<file path="src/rtl/act_skew_feeder.sv">
// act_skew_feeder: skews activation lanes so row r lags row 0 by r cycles and throttles the source while a tile drains.
module act_skew_feeder #(
   parameter int DATA_W = 8,
   parameter int ROWS   = 4
) (
   input  logic                   clk,
   input  logic                   rst_n,
   input  logic                   s_valid,
   output logic                   s_ready,
   input  logic [ROWS*DATA_W-1:0] s_data,
   input  logic                   s_last,
   output logic [ROWS*DATA_W-1:0] out_act,
   output logic [ROWS-1:0]        out_valid,
   output logic                   busy,
   output logic                   done
);
   localparam int CW = ROWS > 1 ? $clog2(ROWS) : 1;
   typedef enum logic [1:0] {IDLE, STREAM, FLUSH} state_t;
   state_t          r_state;
   logic [CW-1:0]   r_cnt;
   logic [ROWS-1:0] r_last;
   logic [ROWS-1:0] w_any;
   logic            w_acc;
   logic            w_cnt_end;
   assign w_acc     = s_valid && s_ready;
   assign w_cnt_end = r_cnt == CW'(ROWS - 2);
   assign s_ready   = r_state != FLUSH;
   assign busy      = r_state != IDLE || |w_any;
   assign done      = out_valid[ROWS-1] && r_last[ROWS-1];
   for (genvar g = 0; g < ROWS; g++) begin : g_lane
      logic [DATA_W-1:0] r_d [0:g];
      logic [g:0]        r_v;
      // a bubble enters as data 0 so downstream MACs accumulate nothing
      always_ff @(posedge clk or negedge rst_n)
         if (!rst_n) begin
            for (int i = 0; i <= g; i++) r_d[i] <= '0;
            r_v <= '0;
         end else begin
            r_d[0] <= w_acc ? s_data[g*DATA_W +: DATA_W] : '0;
            for (int i = 1; i <= g; i++) r_d[i] <= r_d[i-1];
            r_v <= (r_v << 1) | (g+1)'(w_acc);
         end
      assign out_act[g*DATA_W +: DATA_W] = r_d[g];
      assign out_valid[g]                = r_v[g];
      assign w_any[g]                    = |r_v;
   end
   always_ff @(posedge clk or negedge rst_n)
      if (!rst_n) r_last <= '0;
      else        r_last <= (r_last << 1) | ROWS'(w_acc && s_last);
   always_ff @(posedge clk or negedge rst_n)
      if (!rst_n) begin
         r_state <= IDLE;
         r_cnt   <= '0;
      end else if (r_state == FLUSH) begin
         r_cnt <= w_cnt_end ? '0 : r_cnt + CW'(1);
         if (w_cnt_end) r_state <= IDLE;
      end else if (w_acc) begin
         r_state <= s_last ? (ROWS == 1 ? IDLE : FLUSH) : STREAM;
      end
endmodule

</file>
<file path="config.mk">
export PLATFORM = asap7
export DESIGN_NAME = act_skew_feeder
export DESIGN_NICKNAME = d
export VERILOG_FILES = /design/src/rtl/act_skew_feeder.sv
export SDC_FILE = /design/constraint.sdc
export NUM_CORES = 1
export LEC_CHECK = 0
export ABC_AREA = 1
export BUFFER_PORTS_ARGS = -buffer_cell BUFx2_ASAP7_75t_R
export CORE_AREA = 1.5 1.5 14.6 10.9
export CORNER = TC
export CTS_CLUSTER_SIZE = 24
export DETAILED_ROUTE_END_ITERATION = 12
export DIE_AREA = 0 0 16.1 12.4
export SLEW_MARGIN = 10
export SYNTH_ARGS = -nofsm -noshare
export SYNTH_HDL_FRONTEND = slang
export SYNTH_SLANG_ARGS = --single-unit
</file>
<file path="constraint.sdc">
# times in ps, capacitances in fF
create_clock -name clk -period 190 [get_ports clk]
set_clock_uncertainty 15 [all_clocks]
set_input_delay 57 -clock clk [delete_from_list [all_inputs] [get_ports clk]]
set_output_delay 57 -clock clk [all_outputs]
set_load 3 [all_outputs]
</file>
==> impl_metrics.toml, run 1 <==
[power_and_ir_drop]
leakage_nw = 43.2
power_density_nw_per_um2 = 21600
peakVddDrop_uv = 5940

[synth]
ys.flop_type = "DFFASRHQNx1"
synth_top_area_share_pct = 74.7
synth_seq_area_share_pct = 74.7
synthCells = 267
syn-cell-area_um2 = 46.7
yosysTopAreaCell = "DFFASRHQNx1"
synthTopCellsByCount = "DFFASRHQNx1, INVx1, BUFx2"
ys_ff_latch = 92
yosys_warnings = 1
synth-async-reset-ratio_pct = 100
avgSynthCellArea_um2 = 0.175
yosys-top-cells-area = "DFFASRHQNx1, INVx1, AND2x2"
yosysUniqueCellTypes = 15

[setup_path]
r2r_slack_ps = -68
rr_worst_depth = 8
startpoint_type = "flip-flop"
startpoint = "r_state[1]"
crit_end = "s_ready"
r2r-start = "r_state[1]"
critPathRequiredTime_ps = 118
cp_max_fo = 2
r2r_end = "g_lane[3].r_d[31]"
cp.arrival_ps = 202
cp-end-kind = "output port"
crit_type = "reg -> out"

[timing]
fin_ws_ps = -83.7
rsz0062_at_grt = "yes"
min_period_ps = 274
fin_crit_sh_pct = 144
slew_viol_final = 0
slew_headroom_pct = 79.4
max_freq_ghz = 3.65
report.final.setup_viol = 77
worstMarginPinSlew_ps = 65.8
hold_viol = 0
tns_ps = -3887

[grt]
grt_pass1_vias = 2674
grt-ovfl-total = 0
grt_max_degree = 18
grt_usage_pct = 4.86
grt_pass1_wl_um = 1200

[drt]
drt-vias-per-instance = 4.79
postRouteAntennaNets = 0
drt_iter0_markers = 45
wl_um = 730
dr.pass1.iters = 3
drc_errors = 0
vias = 2627
drt-wirelength-per-cell_um = 1.33

[floorplan]
io_pins = 75
initial_utilization_pct = 38.9
core.rowCount = 34
dieHeight_um = 12.4
die_x_um = 16.1
dieArea_um2 = 200
core_um2 = 120

[clock_network]
clk_latency_ps = 64
clkTransAtPathRegs_ps = 25
cts_sinks = 92
numCtsBuffers = 9
cts_tree = "done"
cts_buffer_depth = 2
h-tree-depth = 3
root_buffer = "BUFx4"

[place]
io_buffers = 74
post-place-cells = 484
routabilityCongestion = 0.532
dp_hpwl_um = 505

[outcome]
violations = "setup timing"
status = "finished with violations"

[min_path]
hp-class = "in -> async"

[run]
maxCapViolCount = 0

[finish]
final_cells = 549
final_layout_size_suffix_gt1_share_pct = 39.5
diodes = 0
syn2layout_area_growth_pct = 40.9
nets = 514
worst min path at each step:
stage                                  from          endpoint  slack, ps  cells past startpoint
after global placement    g_lane[1].r_d[14]       out_act[14]         32                      1
after global routing                  rst_n       out_act[17]          3                      3
after CTS                            s_last        r_state[0]          2                      3
final                                 rst_n       out_act[22]          4                      3
after floorplan                       rst_n  g_lane[0].r_d[0]         21                      0
after detailed placement   g_lane[3].r_d[8]       out_act[24]         32                      1
state kept, by name, indices dropped and copies added (netlist names):
name,flops
g_lane.r_d,56
g_lane.r_v,4
out_act,24
r_cnt,2
r_last,4
r_state,2
through the flow:
step	power (mW)	utilization (%)	setup WS, ps	instance area, um2	hold WS (ps)
2_1_floorplan	0.880	-	-19.7	51.1	20.8
3_3_place_gp	0.950	48.1	-24.1	57.7	31.8
3_5_place_dp	0.956	48.1	-25.7	57.7	32.0
4_1_cts	1.41	54.5	-79.3	65.3	1.53
5_1_grt	1.47	54.8	-91.4	65.8	3.09
6_report	1.42	54.8	-83.7	65.8	4.14
cell families after synthesis:
group                  Yosys count  share of synthesized area (%)
and+or+nand+nor                 45                           9.56
DFF                             92                           74.7
AOI/OAI and AO/OA                7                           1.72
other                            1                         0.0937
buffers and inverters          122                           13.9
cell type report:
class                           count  area [um2]
Clock buffer                       14        1.78
Fill cell                         601        54.2
Inverter                           93        4.14
Multi-Input combinational cell     52        6.66
Sequential cell                    92        34.9
Tap cell                           68        1.98
Tie cell                           92        4.02
Timing Repair Buffer              138        12.3
per-layer routing:
layer  track usage, %  routed length, um  vias to the layer above
M6                  0                  0                        0
M4               2.87                 79                       57
M3               10.3                378                      148
M5               2.47                 53                        0
M2               8.34                218                     1405
M7                  0                  0                        -
M1                  -                  -                     1017
worst max-delay path, stage by stage, from the launching register on:
cell and delay [ps]:
DFFASRHQNx1 69, BUFx3 28, INVx3 10, NAND2x2 10, BUFx6f 19
report_power, final:
part | internal (mW) | switching (mW)
registers | 0.564 | 0.0405
clock network | 0.174 | 0.171
logic | 0.249 | 0.223
cells in the final DEF, fill, tap and decap left out, drive strengths merged:
cell	instances
DFFASRHQN	92
OAI21	3
TIEHI	92
OR3	1
NAND2	11
AOI21	3
AND2	32
INV	93
NOR2	1
BUF	152
OA21	1
repair_timing:
item	CTS	global route
setup buffers	9	4
pin swaps	19	3
gates cloned	4	0
gates resized for setup	73	4
setup endpoints to repair	76	77
hold buffers	36	1
endpoints found under the hold margin	51	1
Power figures use the tool's default switching activity.
==> inputs of run 2 (changes only) <==
--- a/config.mk
+++ b/config.mk
@@ -12,6 +12,7 @@
 export CTS_CLUSTER_SIZE = 24
 export DETAILED_ROUTE_END_ITERATION = 12
 export DIE_AREA = 0 0 16.1 12.4
+export SKIP_CTS_REPAIR_TIMING = 1
 export SLEW_MARGIN = 10
 export SYNTH_ARGS = -nofsm -noshare
 export SYNTH_HDL_FRONTEND = slang
==> run 2 against run 1 <==
Against the previous run:
- the run still ends with setup timing unresolved
- clock power is essentially flat
- routed wire length shrank 2.2%
- sequential power is essentially flat
- power shrank 2.3%
- combinational power shrank 6.6%
- first-iteration DRC count grew 4.4%
- die area is the same
- critical path type unchanged
- critical endpoint is now busy
- largest power group unchanged
- highest routed layer unchanged
==> impl_metrics.toml, run 2 (synthesis gave the netlist of run 1 again) <==
[drt]
drt-vias-per-instance = 4.76
vias = 2608
wl_um = 714
drt_iter0_markers = 47
dr.pass1.iters = 2
drc_errors = 0
drt-wirelength-per-cell_um = 1.30
postRouteAntennaNets = 0

[min_path]
hold_path_end = "g_lane[0].r_d[3]"
hp-class = "in -> reg"
min_path_cells = 3
min-delay-start = "s_data[3]"

[grt]
m3_usage_pct = 8.86
grt-ovfl-total = 0
grt_pass1_vias = 2400
grt_max_degree = 23
grt_usage_pct = 4.33
grt_use_m4_pct = 2.74
use_m2_pct = 7.32
grt_busiest_layer = "M3"
grt_pass1_wl_um = 1070

[setup_path]
startpoint_type = "flip-flop"
r2r_slack_ps = -57
crit_type = "reg -> out"
rr_worst_depth = 8
cp_max_fo = 3
cp-end-kind = "output port"
cp.arrival_ps = 203
critPathRequiredTime_ps = 118
r2r_end = "r_state[1]"
r2r-start = "r_state[0]"

[place]
pre_cts_ws_ps = -25.7
io_buffers = 74
routabilityCongestion = 0.532
dp_hpwl_um = 505
post-place-cells = 484

[timing]
worstMarginPinSlew_ps = 59.3
slew_viol_final = 0
hold_viol = 0
fin_ws_ps = -84.6
slew_headroom_pct = 81.5
fin_crit_sh_pct = 145
report.final.setup_viol = 75
rsz0062_at_grt = "yes"
min_period_ps = 275
tns_ps = -3507
max_freq_ghz = 3.64

[floorplan]
io_pins = 75
die_x_um = 16.1
core.rowCount = 34
dieHeight_um = 12.4
dieArea_um2 = 200
initial_utilization_pct = 38.9
core_um2 = 120

[clock_network]
h-tree-depth = 3
root_buffer = "BUFx4"
cts_tree = "done"
cts_buffer_depth = 2
cts_sinks = 92
numCtsBuffers = 9
clkTransAtPathRegs_ps = 25
clk_latency_ps = 64

[finish]
fillers = 619
register_area_um2 = 34.9
regMostFlops = "g_lane.r_d"
diodes = 0
final_layout_size_suffix_gt1_share_pct = 39.2
final_cell_mix = "DFFASRHQNx1, TIEHIx1, INVx1"
multi_input_area_um2 = 6.02
nets = 513
final_cells = 548
postLayoutCoreUtil_pct = 53.9
syn2layout_area_growth_pct = 38.6
largest_register_ffs = 56

[power_and_ir_drop]
leakage_nw = 41.4
peakVddDrop_uv = 5800
power_density_nw_per_um2 = 21500

[outcome]
violations = "setup timing"
status = "finished with violations"

[run]
maxCapViolCount = 0
[run 2: cell types whose count changed in the layout (fill, tap and decap cells not counted)]
cell,previous run,this run
NAND2x2,2,1
AND2x4,31,21
BUFx3,51,50
NAND2x1,9,10
AND2x2,1,11
BUFx12f,3,0
INVx3,2,1
INVx2,1,2
BUFx6f,13,16
[run 2: worst max path at each step]
stage | startpoint | endpoint | slack, ps | depth (start not counted)
final | r_state[1] | busy | -85 | 3
after global routing | r_state[1] | busy | -94 | 3
after CTS | r_state[0] | busy | -99 | 3
after detailed placement | r_state[0] | busy | -26 | 3
after global placement | r_state[0] | busy | -24 | 3
after floorplan | r_state[1] | g_lane[1].r_d[10] | -20 | 4
[run 2: layout make-up]
class / count / share of cell area, %
Sequential cell: 92 / 53.9
Timing Repair Buffer: 137 / 18.4
Multi-Input combinational cell: 52 / 9.31
Inverter: 93 / 6.38
Tie cell: 92 / 6.22
Tap cell: 68 / 3.07
Clock buffer: 14 / 2.75
[run 2: through the flow]
stage               power, mW  instance area, um2  hold slack [ps]
global route             1.44                64.7             4.58
finish                   1.39                64.7             7.97
global placement        0.950                57.7             31.8
CTS                      1.29                59.4            -20.4
floorplan               0.880                51.1             20.8
detailed placement      0.956                57.7             32.0
[run 2: power breakdown]
group	internal, mW	total, mW	leakage (nW)	switching (mW)
clock network	0.174	0.343	2.30	0.170
registers	0.564	0.605	14.6	0.0412
logic	0.228	0.441	24.5	0.213
[run 2: worst max-delay path, stage by stage, from the launching register on]
cell,delay [ps]
DFFASRHQNx1,74
NAND2x1,14
OR3x1,28
BUFx3,22
[run 2: layer usage]
metal | part of all wire, % | wire, um | vias up
M1 | - | - | 1015
M2 | 30 | 215 | 1402
M3 | 52 | 370 | 136
M4 | 11 | 79 | 55
M5 | 6.9 | 49 | 0
M6 | 0 | 0 | 0
M7 | 0 | 0 | -
==> inputs of run 3 (changes only) <==
--- a/config.mk
+++ b/config.mk
@@ -7,11 +7,11 @@
 export LEC_CHECK = 0
 export ABC_AREA = 1
 export BUFFER_PORTS_ARGS = -buffer_cell BUFx2_ASAP7_75t_R
-export CORE_AREA = 1.5 1.5 14.6 10.9
+export CORE_AREA = 2 2 15.1 11.4
 export CORNER = TC
 export CTS_CLUSTER_SIZE = 24
 export DETAILED_ROUTE_END_ITERATION = 12
-export DIE_AREA = 0 0 16.1 12.4
+export DIE_AREA = 0 0 17.1 13.4
 export SKIP_CTS_REPAIR_TIMING = 1
 export SLEW_MARGIN = 10
 export SYNTH_ARGS = -nofsm -noshare
==> run 3 against run 2 <==
Against the previous run:
- the flow still finishes with violations (setup timing)
- maximum frequency is 4.5% lower
- register-to-register slack worse by 3 ps
- core utilization is 1.3 points higher
- flip-flop and latch count stayed put
- critical path type unchanged
- largest cell class unchanged
==> impl_metrics.toml, run 3 (synthesis gave the netlist of run 1 again) <==
[floorplan]
dieHeight_um = 13.4
io_pins = 75
core_um2 = 119
dieArea_um2 = 229
die_x_um = 17.1
initial_utilization_pct = 39.1
core.rowCount = 34

[setup_path]
r2r_slack_ps = -60
critPathRequiredTime_ps = 118
r2r_end = "g_lane[0].r_d[2]"
r2r-start = "r_state[1]"
cp-end-kind = "output port"
rr_worst_depth = 8
slowest_stage = "DFFASRHQNx1"
startpoint_type = "flip-flop"
cp.arrival_ps = 216
cp_max_fo = 5
crit_type = "reg -> out"
cp_cell_sequence = "NAND2x1 -> OR3x1 -> BUFx3"
cpPeakStageDelay_ps = 83

[drt]
wl_um = 762
postRouteAntennaNets = 0
drc_errors = 0
drt-vias-per-instance = 4.75
dr.pass1.iters = 3
vias = 2604
drt_iter0_markers = 84
drt-wirelength-per-cell_um = 1.39

[timing]
min_period_ps = 288
max_freq_ghz = 3.48
hold_viol = 0
slew_viol_final = 0
worstMarginPinSlew_ps = 60.6
rsz0062_at_grt = "yes"
fin_ws_ps = -97.6
fin_crit_sh_pct = 151
report.final.setup_viol = 77
slew_headroom_pct = 81.1

[power_and_ir_drop]
switching_share_pct = 32.1
p_int_uw = 971
leakage_nw = 43.5
seq_power_share_pct = 42.4
power_density_nw_per_um2 = 21700
p_sw_uw = 458
finalPower_mw = 1.43
peakVddDrop_uv = 5370
clkPwrFrac_pct = 24.1
comb_power_share_pct = 33.5

[finish]
final_layout_size_suffix_gt1_share_pct = 39.6
final_cell_mix = "DFFASRHQNx1, TIEHIx1, INVx1"
regMostFlops = "g_lane.r_d"
postLayoutCoreUtil_pct = 55.2
fillers = 618
largest_register_ffs = 56
syn2layout_area_growth_pct = 41.2
diodes = 0
nets = 511

[clock_network]
root_buffer = "BUFx4"
clk_latency_ps = 65
clkTransAtPathRegs_ps = 28
cts_buffer_depth = 2
numCtsBuffers = 9
h-tree-depth = 3
cts_tree = "done"
cts_sinks = 92

[place]
io_buffers = 74
routabilityCongestion = 0.546
dp_hpwl_um = 550

[run]
maxCapViolCount = 0

[min_path]
hold_path_end = "g_lane[1].r_d[9]"
hp-class = "in -> reg"
min-delay-start = "s_data[9]"
min_path_cells = 3

[outcome]
status = "finished with violations"
violations = "setup timing"

[grt]
grt_pass1_wl_um = 1140
grt_max_degree = 20
grt_pass1_vias = 2394
grt-ovfl-total = 0
grt_usage_pct = 3.91
==> run 3: changes by cell type in the layout (fill, tap and decap cells not counted), sizes merged <==
cell / previous run / this run
INV: 93 / 97
BUF: 151 / 147
==> run 3: power groups by stage <==
stage / clock network, mW / registers, mW / logic, mW
final: 0.344 / 0.606 / 0.479
after detailed placement: 0 / 0.624 / 0.327
after global routing: 0.367 / 0.612 / 0.504
after global placement: 0 / 0.622 / 0.323
after floorplan: 0 / 0.615 / 0.264
after CTS: 0.353 / 0.610 / 0.328
==> run 3: worst max-delay path: cells and delay by family (launching register included) <==
family | cells | cell delay (ps)
AND/OR/NAND/NOR | 2 | 45
buffers and inverters | 1 | 23
flip-flops | 1 | 83
==> run 3: how the worst max path moves through the flow <==
stage | endpoint | start | slack, ps
5_1_grt | busy | r_state[0] | -105
2_1_floorplan | g_lane[1].r_d[10] | r_state[1] | -20
4_1_cts | busy | r_state[0] | -103
6_report | busy | r_state[0] | -98
3_3_place_gp | busy | r_state[0] | -25
3_5_place_dp | busy | r_state[0] | -27
==> run 3: routing by layer <==
metal | wire, um | track usage (%) | part of all wire [%] | up-vias
M3 | 386 | 7.81 | 51 | 118
M2 | 240 | 6.28 | 31 | 1421
M4 | 85 | 3.24 | 11 | 52
M6 | 0 | 0 | 0 | 0
M5 | 50 | 2.06 | 6.6 | 0
M7 | 0 | 0 | 0 | -
M1 | - | - | - | 1013
==> run 3: metrics by stage <==
stage / setup WS [ps] / instance area (um2) / hold slack [ps] / instances / TNS [ps]
finish: -97.6 / 65.9 / 7.15 / 548 / -3451
floorplan: -19.7 / 51.1 / 20.8 / 358 / -563
CTS: -103 / 59.3 / -27.7 / 500 / -2660
global placement: -25.3 / 57.4 / 31.6 / 484 / -480
global route: -105 / 65.9 / 1.20 / 548 / -4010
detailed placement: -26.8 / 57.4 / 31.9 / 484 / -617
==> run 3: cell type report <==
| cell class | instances | area, um2 | share of cell area (%) |
|---|---|---|---|
| Sequential cell | 92 | 34.9 | 52.9 |
| Timing Repair Buffer | 135 | 12.3 | 18.7 |
| Multi-Input combinational cell | 52 | 6.78 | 10.3 |
| Inverter | 93 | 4.13 | 6.26 |
| Tie cell | 92 | 4.02 | 6.10 |
| Tap cell | 68 | 1.98 | 3.01 |
| Clock buffer | 12 | 1.47 | 2.23 |
| Clock inverter | 4 | 0.365 | 0.553 |
